### src/rtl/spi_frame_pkg.sv
// Shared constants, field positions and FSM state type for the SPI frame receiver.
package spi_frame_pkg;

  localparam int unsigned FRAME_BITS = 16;
  localparam int unsigned ADDR_W     = 7;
  localparam int unsigned DATA_W     = 8;
  localparam int unsigned CNT_W      = 5;

  localparam logic [ADDR_W-1:0] MAX_ADDR = 7'h04;

  localparam int unsigned RW_BIT   = 15;
  localparam int unsigned ADDR_MSB = 14;
  localparam int unsigned ADDR_LSB = 8;

  typedef enum logic [1:0] {
    IDLE,
    SHIFT,
    COMMIT
  } state_e;

endpackage

### src/rtl/sync_edge_detect.sv
// Multi-flop synchroniser for one async input, plus a history flop for edge detection.
module sync_edge_detect #(
  parameter int unsigned SYNC_STAGES = 2,
  parameter logic        RESET_VAL   = 1'b0
) (
  input  logic clk,
  input  logic rst_n,
  input  logic d_i,
  output logic level_o,
  output logic rise_o,
  output logic fall_o
);

  logic [SYNC_STAGES-1:0] sync_q, sync_d;
  logic                   hist_q, hist_d;

  always_comb begin
    sync_d = {sync_q[SYNC_STAGES-2:0], d_i};
    hist_d = sync_q[SYNC_STAGES-1];
  end

  always_ff @(posedge clk or negedge rst_n) begin
    if (!rst_n) begin
      sync_q <= {SYNC_STAGES{RESET_VAL}};
      hist_q <= RESET_VAL;
    end else begin
      sync_q <= sync_d;
      hist_q <= hist_d;
    end
  end

  assign level_o = sync_q[SYNC_STAGES-1];
  assign rise_o  = sync_q[SYNC_STAGES-1] & ~hist_q;
  assign fall_o  = ~sync_q[SYNC_STAGES-1] & hist_q;

endmodule

### src/rtl/spi_frame_receiver.sv
// SPI mode-0 write-only frame receiver: synchronises pins, deserialises 16-bit frames,
// validates length/address and emits one-cycle write or error strobes.
module spi_frame_receiver
  import spi_frame_pkg::*;
#(
  parameter int unsigned SYNC_STAGES = 2
) (
  input  logic              clk,
  input  logic              rst_n,
  input  logic              sclk_i,
  input  logic              copi_i,
  input  logic              ncs_i,
  output logic              wr_valid,
  output logic [ADDR_W-1:0] wr_addr,
  output logic [DATA_W-1:0] wr_data,
  output logic              frame_err,
  output logic              busy
);

  logic sclk_lvl, sclk_rise, sclk_fall;
  logic copi_lvl, copi_rise, copi_fall;
  logic ncs_lvl,  ncs_rise,  ncs_fall;

  sync_edge_detect #(.SYNC_STAGES(SYNC_STAGES), .RESET_VAL(1'b0)) u_sync_sclk (
    .clk(clk), .rst_n(rst_n), .d_i(sclk_i),
    .level_o(sclk_lvl), .rise_o(sclk_rise), .fall_o(sclk_fall)
  );

  sync_edge_detect #(.SYNC_STAGES(SYNC_STAGES), .RESET_VAL(1'b0)) u_sync_copi (
    .clk(clk), .rst_n(rst_n), .d_i(copi_i),
    .level_o(copi_lvl), .rise_o(copi_rise), .fall_o(copi_fall)
  );

  sync_edge_detect #(.SYNC_STAGES(SYNC_STAGES), .RESET_VAL(1'b1)) u_sync_ncs (
    .clk(clk), .rst_n(rst_n), .d_i(ncs_i),
    .level_o(ncs_lvl), .rise_o(ncs_rise), .fall_o(ncs_fall)
  );

  // Mode 0 samples on SCLK rise only; COPI edges are irrelevant.
  logic unused_edges;
  assign unused_edges = ^{sclk_lvl, sclk_fall, copi_rise, copi_fall};

  state_e state_q, state_d;

  logic [FRAME_BITS-1:0] sr_q, sr_d;
  logic [CNT_W-1:0]      bit_cnt_q, bit_cnt_d;
  logic                  ovf_q, ovf_d;
  logic                  wr_valid_q, wr_valid_d;
  logic                  frame_err_q, frame_err_d;
  logic [ADDR_W-1:0]     wr_addr_q, wr_addr_d;
  logic [DATA_W-1:0]     wr_data_q, wr_data_d;

  always_ff @(posedge clk or negedge rst_n) begin
    if (!rst_n) begin
      state_q <= IDLE;
    end else begin
      state_q <= state_d;
    end
  end

  // IDLE checks the level, not just the fall, so a fall during COMMIT is not lost.
  always_comb begin
    state_d = state_q;
    unique case (state_q)
      IDLE:    if (ncs_fall || !ncs_lvl) state_d = SHIFT;
      SHIFT:   if (ncs_rise)             state_d = COMMIT;
      COMMIT:                            state_d = IDLE;
      default:                           state_d = IDLE;
    endcase
  end

  always_comb begin
    sr_d        = sr_q;
    bit_cnt_d   = bit_cnt_q;
    ovf_d       = ovf_q;
    wr_valid_d  = 1'b0;
    frame_err_d = 1'b0;
    wr_addr_d   = wr_addr_q;
    wr_data_d   = wr_data_q;
    unique case (state_q)
      IDLE: begin
        if (ncs_fall || !ncs_lvl) begin
          bit_cnt_d = '0;
          ovf_d     = 1'b0;
        end
      end
      SHIFT: begin
        // nCS rise takes priority over a coincident SCLK rise.
        if (!ncs_rise && sclk_rise) begin
          sr_d = {sr_q[FRAME_BITS-2:0], copi_lvl};
          if (bit_cnt_q == CNT_W'(FRAME_BITS)) begin
            ovf_d = 1'b1;
          end else begin
            bit_cnt_d = bit_cnt_q + CNT_W'(1);
          end
        end
      end
      COMMIT: begin
        if (bit_cnt_q != CNT_W'(FRAME_BITS) || ovf_q) begin
          frame_err_d = 1'b1;
        end else if (!sr_q[RW_BIT]) begin
          frame_err_d = 1'b0;
        end else if (sr_q[ADDR_MSB:ADDR_LSB] > MAX_ADDR) begin
          frame_err_d = 1'b1;
        end else begin
          wr_valid_d = 1'b1;
          wr_addr_d  = sr_q[ADDR_MSB:ADDR_LSB];
          wr_data_d  = sr_q[DATA_W-1:0];
        end
      end
      default: ;
    endcase
  end

  always_ff @(posedge clk or negedge rst_n) begin
    if (!rst_n) begin
      sr_q        <= '0;
      bit_cnt_q   <= '0;
      ovf_q       <= 1'b0;
      wr_valid_q  <= 1'b0;
      frame_err_q <= 1'b0;
      wr_addr_q   <= '0;
      wr_data_q   <= '0;
    end else begin
      sr_q        <= sr_d;
      bit_cnt_q   <= bit_cnt_d;
      ovf_q       <= ovf_d;
      wr_valid_q  <= wr_valid_d;
      frame_err_q <= frame_err_d;
      wr_addr_q   <= wr_addr_d;
      wr_data_q   <= wr_data_d;
    end
  end

  assign wr_valid  = wr_valid_q;
  assign frame_err = frame_err_q;
  assign wr_addr   = wr_addr_q;
  assign wr_data   = wr_data_q;
  assign busy      = ~ncs_lvl;

endmodule

### config.mk
export PLATFORM = asap7
export DESIGN_NAME = spi_frame_receiver
export DESIGN_NICKNAME = d
export VERILOG_FILES = /design/src/rtl/spi_frame_pkg.sv /design/src/rtl/sync_edge_detect.sv /design/src/rtl/spi_frame_receiver.sv
export SDC_FILE = /design/constraint.sdc
export NUM_CORES = 1
export LEC_CHECK = 0
export BUFFER_PORTS_ARGS = -buffer_cell BUFx2_ASAP7_75t_R
export CAP_MARGIN = 20
export CORE_MARGIN = 2
export CORE_UTILIZATION = 55
export CORNER = BC
export CTS_CLUSTER_DIAMETER = 8
export CTS_CLUSTER_SIZE = 12
export DETAILED_ROUTE_END_ITERATION = 8
export GPL_ROUTABILITY_DRIVEN = 1
export HOLD_SLACK_MARGIN = 10.0
export PLACE_DENSITY_LB_ADDON = 0.12
export SKIP_CTS_REPAIR_TIMING = 1
export SLEW_MARGIN = 10
export SYNTH_ARGS = -nofsm -noshare
export SYNTH_HDL_FRONTEND = slang
export SYNTH_SLANG_ARGS = --single-unit
export TNS_END_PERCENT = 5
### constraint.sdc
# times in ps, capacitances in fF
create_clock -name clk -period 210 [get_ports clk]
set_clock_uncertainty 15 [all_clocks]
set_input_delay 10.5 -clock clk [delete_from_list [all_inputs] [get_ports clk]]
set_output_delay 10.5 -clock clk [all_outputs]
set_load 2 [all_outputs]
==> run_summary.xml, run 1 <==
<?xml version="1.0" encoding="UTF-8"?>
<metrics>
  <group name="status">
    <metric name="run_status" unit="">finished clean</metric>
  </group>
  <group name="sta">
    <metric name="whs" unit="ps">15.96</metric>
    <metric name="grt_setup_unrepaired" unit="">no</metric>
    <metric name="timing_worst_slew_pin_value" unit="ps">73.80</metric>
    <metric name="max-slew-margin-rel" unit="">0.7694</metric>
    <metric name="final.period_utilization" unit="">0.8999</metric>
    <metric name="min_period" unit="ps">189.0</metric>
    <metric name="setup_total_negative_slack" unit="ps">0</metric>
    <metric name="fmax" unit="GHz">5.292</metric>
    <metric name="final-hold-violation-count" unit="">0</metric>
    <metric name="finalMaxSlewViolations" unit="">0</metric>
    <metric name="count_of_final_setup_violators" unit="">0</metric>
  </group>
  <group name="floorplanning">
    <metric name="floorplan.die_area" unit="µm²">133.3</metric>
    <metric name="core.rowCount" unit="">27</metric>
    <metric name="start_util" unit="">0.5768</metric>
    <metric name="coreArea" unit="µm²">54.33</metric>
    <metric name="die_height" unit="µm">11.55</metric>
    <metric name="die_x" unit="µm">11.55</metric>
    <metric name="io-pin-count" unit="">23</metric>
  </group>
  <group name="detailed_routing">
    <metric name="route.antenna.remaining_nets" unit="">0</metric>
    <metric name="dr.pass1.iters" unit="">3</metric>
    <metric name="detail_route.wirelength" unit="µm">518</metric>
    <metric name="post_drt_via_cell_ratio" unit="">5.782</metric>
    <metric name="drt_drc_violations_left" unit="">0</metric>
    <metric name="drt_first_iter_violations" unit="">63</metric>
    <metric name="routed_wire_length_per_instance" unit="µm">1.489</metric>
    <metric name="detailroute.via_count" unit="">2012</metric>
  </group>
  <group name="min_path">
    <metric name="worstHoldEndpoint" unit="">u_sync_ncs.sync_q[1]</metric>
    <metric name="min_from" unit="">u_sync_ncs.sync_q[0]</metric>
    <metric name="min_delay_path_depth" unit="">1</metric>
    <metric name="worstHoldPathType" unit="">reg -&gt; reg</metric>
  </group>
  <group name="clock_network">
    <metric name="tritoncts_buffers" unit="">5</metric>
    <metric name="cts_tree" unit="">done</metric>
    <metric name="insertion_delay" unit="ps">42</metric>
    <metric name="clock_path_buffers" unit="">2</metric>
    <metric name="clk_pin_slew" unit="ps">32</metric>
    <metric name="clock_sink_count" unit="">49</metric>
    <metric name="cts.htree.levels" unit="">2</metric>
    <metric name="cts-root-buf" unit="">BUFx2</metric>
  </group>
  <group name="global_route">
    <metric name="global_route.overflow_total" unit="">0</metric>
    <metric name="grt.m2_usage" unit="">0.1102</metric>
    <metric name="grt_use_total" unit="">0.04729</metric>
    <metric name="m3_usage" unit="">0.09103</metric>
    <metric name="grt_pass1_wl" unit="µm">846</metric>
    <metric name="groute.layer.m4.usage" unit="">0.01948</metric>
    <metric name="grt.busiest_layer" unit="">M2</metric>
    <metric name="number_of_global_route_vias_before_repair" unit="">1777</metric>
    <metric name="pin_count_of_the_biggest_net_entering_global_routing" unit="">27</metric>
  </group>
  <group name="final_layout">
    <metric name="num_antenna_cells" unit="">0</metric>
    <metric name="area_growth_synth_to_finish" unit="%">25.22</metric>
    <metric name="post_route_cells_drive_above_1_share" unit="">0.2891</metric>
    <metric name="num-nets-final" unit="">298</metric>
    <metric name="filler_cell_count" unit="">285</metric>
  </group>
  <group name="pwr">
    <metric name="sequentialPowerShare" unit="">0.517</metric>
    <metric name="vdd_ir_drop_max" unit="mV">4.676</metric>
    <metric name="clkPwrFrac" unit="">0.259</metric>
    <metric name="power_leakage" unit="nW">17.02</metric>
    <metric name="sw_frac_of_total" unit="">0.3332</metric>
    <metric name="power.total" unit="µW">824.2</metric>
    <metric name="pwr_per_cell_area" unit="nW/µm²">21010</metric>
    <metric name="combinationalPowerShare" unit="">0.223</metric>
    <metric name="switching_power_of_the_nets" unit="µW">274.7</metric>
    <metric name="cell_internal_pwr" unit="µW">549.5</metric>
  </group>
  <group name="critical_path">
    <metric name="critical_path.max_fanout" unit="">12</metric>
    <metric name="reg2reg_to" unit="">wr_addr[2]</metric>
    <metric name="critical_path_required" unit="ps">232</metric>
    <metric name="worstPathArrival" unit="ps">211</metric>
    <metric name="reg2reg_setup_slack" unit="ps">21</metric>
    <metric name="regToRegStartpoint" unit="">bit_cnt_q[1]</metric>
    <metric name="start_kind" unit="">flop</metric>
    <metric name="timing_worst_setup_path_type" unit="">reg -&gt; reg</metric>
    <metric name="ff2ff_path_depth" unit="">5</metric>
    <metric name="endpoint_kind" unit="">flop</metric>
  </group>
  <group name="yosys">
    <metric name="synth_compound_area_frac" unit="">0.1564</metric>
    <metric name="syn-cell-area" unit="µm²">31.33</metric>
    <metric name="syn_inst" unit="">188</metric>
    <metric name="synth-simple-area-share" unit="">0.1661</metric>
    <metric name="combinational_family_with_the_most_area_after_synthesis" unit="">simple AND/OR/NAND/NOR gates</metric>
    <metric name="synth_warnings" unit="">1</metric>
    <metric name="synth.avg_cell_area" unit="µm²">0.1667</metric>
    <metric name="synthXorXnorAreaFrac" unit="">0</metric>
    <metric name="ys_types" unit="">26</metric>
    <metric name="yosysSeqAreaShare" unit="">0.5928</metric>
    <metric name="synth.ff_latch_count" unit="">49</metric>
    <metric name="synthAdderAreaFrac" unit="">0</metric>
  </group>
  <group name="place">
    <metric name="buffer_ports.inserted" unit="">22</metric>
    <metric name="place_congestion" unit="">0.5344</metric>
    <metric name="dpl_wire_length" unit="µm">368.5</metric>
  </group>
  <group name="run">
    <metric name="maxCapViolations" unit="">0</metric>
  </group>
</metrics>
-- cell families (layout without fill, tap and decap cells) --
group	Yosys count	in the layout
compound gates	41	41
buf+inv	42	100
flops	49	49
other cells	1	49
simple gates	55	55
-- final cells by class --
type | count | area (µm²) | share of cell area
tie cells | 49 | 2.143 | 0.05463
flip-flops and latches | 49 | 18.57 | 0.4734
inverters | 34 | 1.531 | 0.03902
repair buffers | 58 | 4.389 | 0.1119
clock buffers | 7 | 0.8311 | 0.02118
multi-input cells | 96 | 10.10 | 0.2575
well taps | 54 | 1.575 | 0.04013
clock inverters | 1 | 0.08748 | 0.002230
-- cell usage after synthesis (all sizes together) --
cell,instances,area [µm²]
DFFASRHQN,49,18.57
AO221,4,0.5832
OA211,2,0.2333
INV,34,1.531
NAND2,4,0.4082
AND2,7,0.6124
OR3,1,0.08748
NOR2,2,0.1750
AND3,35,3.091
TIEHI,1,0.04374
OAI21,1,0.1166
AND5,2,0.4082
AOI211,2,0.3499
AO21,3,0.2624
AND4,4,0.4228
BUF,8,1.079
AOI21,27,3.149
OA21,2,0.2041
-- power groups by stage --
stage / clock, mW / sequential (mW) / combinational [mW]
detailed placement: 0 / 0.435 / 0.174
global placement: 0 / 0.435 / 0.171
finish: 0.214 / 0.426 / 0.184
floorplan: 0 / 0.435 / 0.128
global route: 0.225 / 0.431 / 0.194
CTS: 0.216 / 0.426 / 0.174
-- cell usage in the layout, fill, tap and decap left out --
cell type / n
OA211x2: 2
AOI211x1: 2
NOR2x1: 2
AND3x1: 33
NAND2x1: 3
AND4x2: 1
INVx2: 3
AND5x1: 1
OAI21x1: 1
AND2x2: 7
AND5x2: 1
TIEHIx1: 49
INVx4: 1
AOI21x1: 27
AND3x2: 2
BUFx3: 11
INVx1: 31
AO21x1: 3
NAND2x2: 1
OR3x1: 1
BUFx12: 2
OA21x2: 2
AND4x1: 3
DFFASRHQNx1: 49
BUFx2: 52
AO221x1: 4
-- routing by layer --
layer	wire [µm]	part of all wire
M2	200	0.39
M3	256	0.49
M4	54	0.10
M5	7	0.014
M6	0	0
M7	0	0
-- state kept, by name, summed over array words and instances, names as in the netlist --
signal	cells
sr_q	16
wr_valid	1
u_sync_ncs.sync_q	2
wr_data	8
u_sync_ncs.hist_q	1
state_q	2
u_sync_sclk.hist_q	1
u_sync_sclk.sync_q	2
wr_addr	7
bit_cnt_q	5
u_sync_copi.sync_q	2
ovf_q	1
frame_err	1
-- worst max path at each step --
stage	startpoint	to	slack, ps	cells after the start
2_1_floorplan	state_q[0]	bit_cnt_q[4]	26	5
3_3_place_gp	bit_cnt_q[1]	wr_data[0]	27	5
3_5_place_dp	bit_cnt_q[1]	wr_data[0]	27	5
4_1_cts	bit_cnt_q[1]	wr_addr[0]	23	5
5_1_grt	bit_cnt_q[1]	wr_data[3]	17	5
6_report	bit_cnt_q[1]	wr_addr[2]	21	5
-- critical path, cell delays in order, from the launching register on --
cell         delay, ps
DFFASRHQNx1         55
AND4x2              35
AND3x2              26
BUFx3               21
AND3x1              22
AOI21x1              7
-- metrics by stage --
stage	util	worst slack, ps	cell area (µm²)	instances
2_1_floorplan	-	26.15	33.43	236
3_3_place_gp	0.6718	27.13	36.49	315
3_5_place_dp	0.6718	26.62	36.49	315
4_1_cts	0.6887	23.30	37.41	323
5_1_grt	0.7222	17.47	39.23	348
6_report	0.7222	21.03	39.23	348
(Power assumes the default switching activity.)
==> inputs of run 2 (changes only) <==
--- a/config.mk
+++ b/config.mk
@@ -10,6 +10,7 @@
 export CORE_MARGIN = 2
 export CORE_UTILIZATION = 55
 export CORNER = BC
+export CTS_BUF_LIST = BUFx4_ASAP7_75t_R BUFx8_ASAP7_75t_R
 export CTS_CLUSTER_DIAMETER = 8
 export CTS_CLUSTER_SIZE = 12
 export DETAILED_ROUTE_END_ITERATION = 8
==> constraint.sdc (replaced) <==
# times in ps, capacitances in fF
create_clock -name clk -period 210 [get_ports clk]
set_clock_uncertainty 15 [all_clocks]
set_input_delay 42 -clock clk [delete_from_list [all_inputs] [get_ports clk]]
set_output_delay 42 -clock clk [all_outputs]
set_load 2 [all_outputs]
==> run_summary.xml, run 2 (synthesized netlist as in run 1, its figures left out) <==
<?xml version="1.0" encoding="UTF-8"?>
<metrics>
  <group name="sta">
    <metric name="max-slew-margin-rel" unit="">0.7589</metric>
    <metric name="count_of_final_setup_violators" unit="">0</metric>
    <metric name="finalWorstSetupSlack" unit="ps">23.86</metric>
    <metric name="final.period_utilization" unit="">0.8864</metric>
    <metric name="finalMaxSlewViolations" unit="">0</metric>
    <metric name="min_period" unit="ps">186.1</metric>
    <metric name="setup_total_negative_slack" unit="ps">0</metric>
    <metric name="fmax" unit="GHz">5.372</metric>
    <metric name="timing_worst_slew_pin_value" unit="ps">77.16</metric>
    <metric name="whs" unit="ps">14.29</metric>
    <metric name="grt_setup_unrepaired" unit="">no</metric>
    <metric name="final-hold-violation-count" unit="">0</metric>
  </group>
  <group name="final_layout">
    <metric name="design_area" unit="µm²">38.27</metric>
    <metric name="num-nets-final" unit="">285</metric>
    <metric name="max_flop_register" unit="">sr_q</metric>
    <metric name="area_growth_synth_to_finish" unit="%">22.15</metric>
    <metric name="mostFrequentLayoutCells" unit="">49 x DFFASRHQNx1, 49 x TIEHIx1, 34 x BUFx2, 33 x AND3x1, 31 x INVx1</metric>
    <metric name="post_route_cells_drive_above_1_share" unit="">0.2562</metric>
    <metric name="num_antenna_cells" unit="">0</metric>
    <metric name="largest_register_ffs" unit="">16</metric>
  </group>
  <group name="place">
    <metric name="buffer_ports.inserted" unit="">22</metric>
    <metric name="placement.setup.worst_slack" unit="ps">27.17</metric>
    <metric name="dpl_wire_length" unit="µm">385.1</metric>
    <metric name="placedInstanceArea" unit="µm²">36.55</metric>
    <metric name="place_congestion" unit="">0.5341</metric>
  </group>
  <group name="detailed_routing">
    <metric name="drt_drc_violations_left" unit="">0</metric>
    <metric name="dr.pass1.iters" unit="">4</metric>
    <metric name="post_drt_via_cell_ratio" unit="">5.976</metric>
    <metric name="route.antenna.remaining_nets" unit="">0</metric>
    <metric name="routed_wire_length_per_instance" unit="µm">1.552</metric>
    <metric name="detailroute.via_count" unit="">2002</metric>
    <metric name="drt_first_iter_violations" unit="">87</metric>
    <metric name="detail_route.wirelength" unit="µm">520</metric>
  </group>
  <group name="floorplanning">
    <metric name="coreArea" unit="µm²">54.33</metric>
    <metric name="io-pin-count" unit="">23</metric>
    <metric name="start_util" unit="">0.5768</metric>
    <metric name="die_x" unit="µm">11.55</metric>
    <metric name="floorplan.die_area" unit="µm²">133.3</metric>
    <metric name="core.rowCount" unit="">27</metric>
    <metric name="die_height" unit="µm">11.55</metric>
  </group>
  <group name="pwr">
    <metric name="power_leakage" unit="nW">16.43</metric>
    <metric name="cell_internal_pwr" unit="µW">529.8</metric>
    <metric name="switching_power_of_the_nets" unit="µW">276.2</metric>
    <metric name="pwr_per_cell_area" unit="nW/µm²">21060</metric>
    <metric name="sequentialPowerShare" unit="">0.531</metric>
    <metric name="combinationalPowerShare" unit="">0.223</metric>
    <metric name="power.total" unit="µW">805.9</metric>
    <metric name="sw_frac_of_total" unit="">0.3427</metric>
    <metric name="vdd_ir_drop_max" unit="mV">5.932</metric>
    <metric name="clkPwrFrac" unit="">0.246</metric>
  </group>
  <group name="critical_path">
    <metric name="worstPathArrival" unit="ps">209</metric>
    <metric name="start_kind" unit="">flop</metric>
    <metric name="endpoint_kind" unit="">flop</metric>
    <metric name="crit_slowest_cell" unit="">DFFASRHQNx1</metric>
    <metric name="timing_worst_setup_path_type" unit="">reg -&gt; reg</metric>
    <metric name="critPathMaxStageDelay" unit="ps">52</metric>
    <metric name="reg2reg_setup_slack" unit="ps">24</metric>
    <metric name="critical_path.cell_chain" unit="">AND4x2 &gt; AND3x2 &gt; BUFx3 &gt; AND3x1 &gt; AOI21x1</metric>
    <metric name="critical_path.max_fanout" unit="">12</metric>
    <metric name="critical_path_required" unit="ps">233</metric>
  </group>
  <group name="clock_network">
    <metric name="clock_sink_count" unit="">49</metric>
    <metric name="tritoncts_buffers" unit="">5</metric>
    <metric name="clock_path_buffers" unit="">2</metric>
    <metric name="insertion_delay" unit="ps">44</metric>
    <metric name="cts-root-buf" unit="">BUFx4</metric>
    <metric name="clk_pin_slew" unit="ps">22</metric>
    <metric name="cts.htree.levels" unit="">2</metric>
    <metric name="cts_tree" unit="">done</metric>
  </group>
  <group name="global_route">
    <metric name="grt_pass1_wl" unit="µm">855</metric>
    <metric name="pin_count_of_the_biggest_net_entering_global_routing" unit="">27</metric>
    <metric name="global_route.overflow_total" unit="">0</metric>
    <metric name="grt_use_total" unit="">0.04802</metric>
    <metric name="number_of_global_route_vias_before_repair" unit="">1854</metric>
  </group>
  <group name="run">
    <metric name="maxCapViolations" unit="">0</metric>
  </group>
  <group name="min_path">
    <metric name="worstHoldPathType" unit="">in -&gt; async</metric>
  </group>
  <group name="status">
    <metric name="run_status" unit="">finished clean</metric>
  </group>
</metrics>
run 2: stage by stage:
step,utilization,instances
2_1_floorplan,-,236
3_3_place_gp,0.6728,315
3_5_place_dp,0.6728,315
4_1_cts,0.6884,323
5_1_grt,0.7045,335
6_report,0.7045,335
run 2: metal layers:
metal	vias up	global-route usage	routed length (µm)
M7	-	0	0
M6	0	0	0
M5	0	0.01061	10
M4	16	0.02007	47
M3	116	0.1000	268
M2	1112	0.1024	194
M1	758	-	-
run 2: cell type report:
class / instances / area (µm²)
Tie cell: 49 / 2.143
Inverter: 34 / 1.531
Sequential cell: 49 / 18.57
Clock buffer: 6 / 0.6853
Fill cell: 303 / 16.05
Clock inverter: 2 / 0.1604
Tap cell: 54 / 1.575
Multi-Input combinational cell: 96 / 10.10
Timing Repair Buffer: 45 / 3.499
run 2: worst max-delay path, delay by kind of cell, from the launching register on:
kind | cells | cell delay, ps
and+or+nand+nor | 3 | 83
buffers and inverters | 1 | 21
DFF | 1 | 52
AOI/OAI and AO/OA | 1 | 7
run 2: worst paths after layout:
kind / startpoint / endpoint / cells past startpoint
setup / recovery: bit_cnt_q[1] / wr_addr[1] / 5
min in group clk: copi_i / u_sync_copi.sync_q[0] / 4
setup reg to reg: bit_cnt_q[1] / wr_addr[1] / 5
max in group asynchronous: rst_n / sr_q[5] / 4
hold reg to reg: u_sync_ncs.sync_q[0] / u_sync_ncs.sync_q[1] / 1
hold / removal: rst_n / bit_cnt_q[4] / 3
run 2: power groups by stage:
stage / sequential (mW) / clock, mW / combinational (mW)
after global routing: 0.431 / 0.209 / 0.190
after detailed placement: 0.436 / 0 / 0.174
after global placement: 0.435 / 0 / 0.172
after floorplan: 0.435 / 0 / 0.128
after CTS: 0.427 / 0.198 / 0.174
final: 0.428 / 0.198 / 0.180
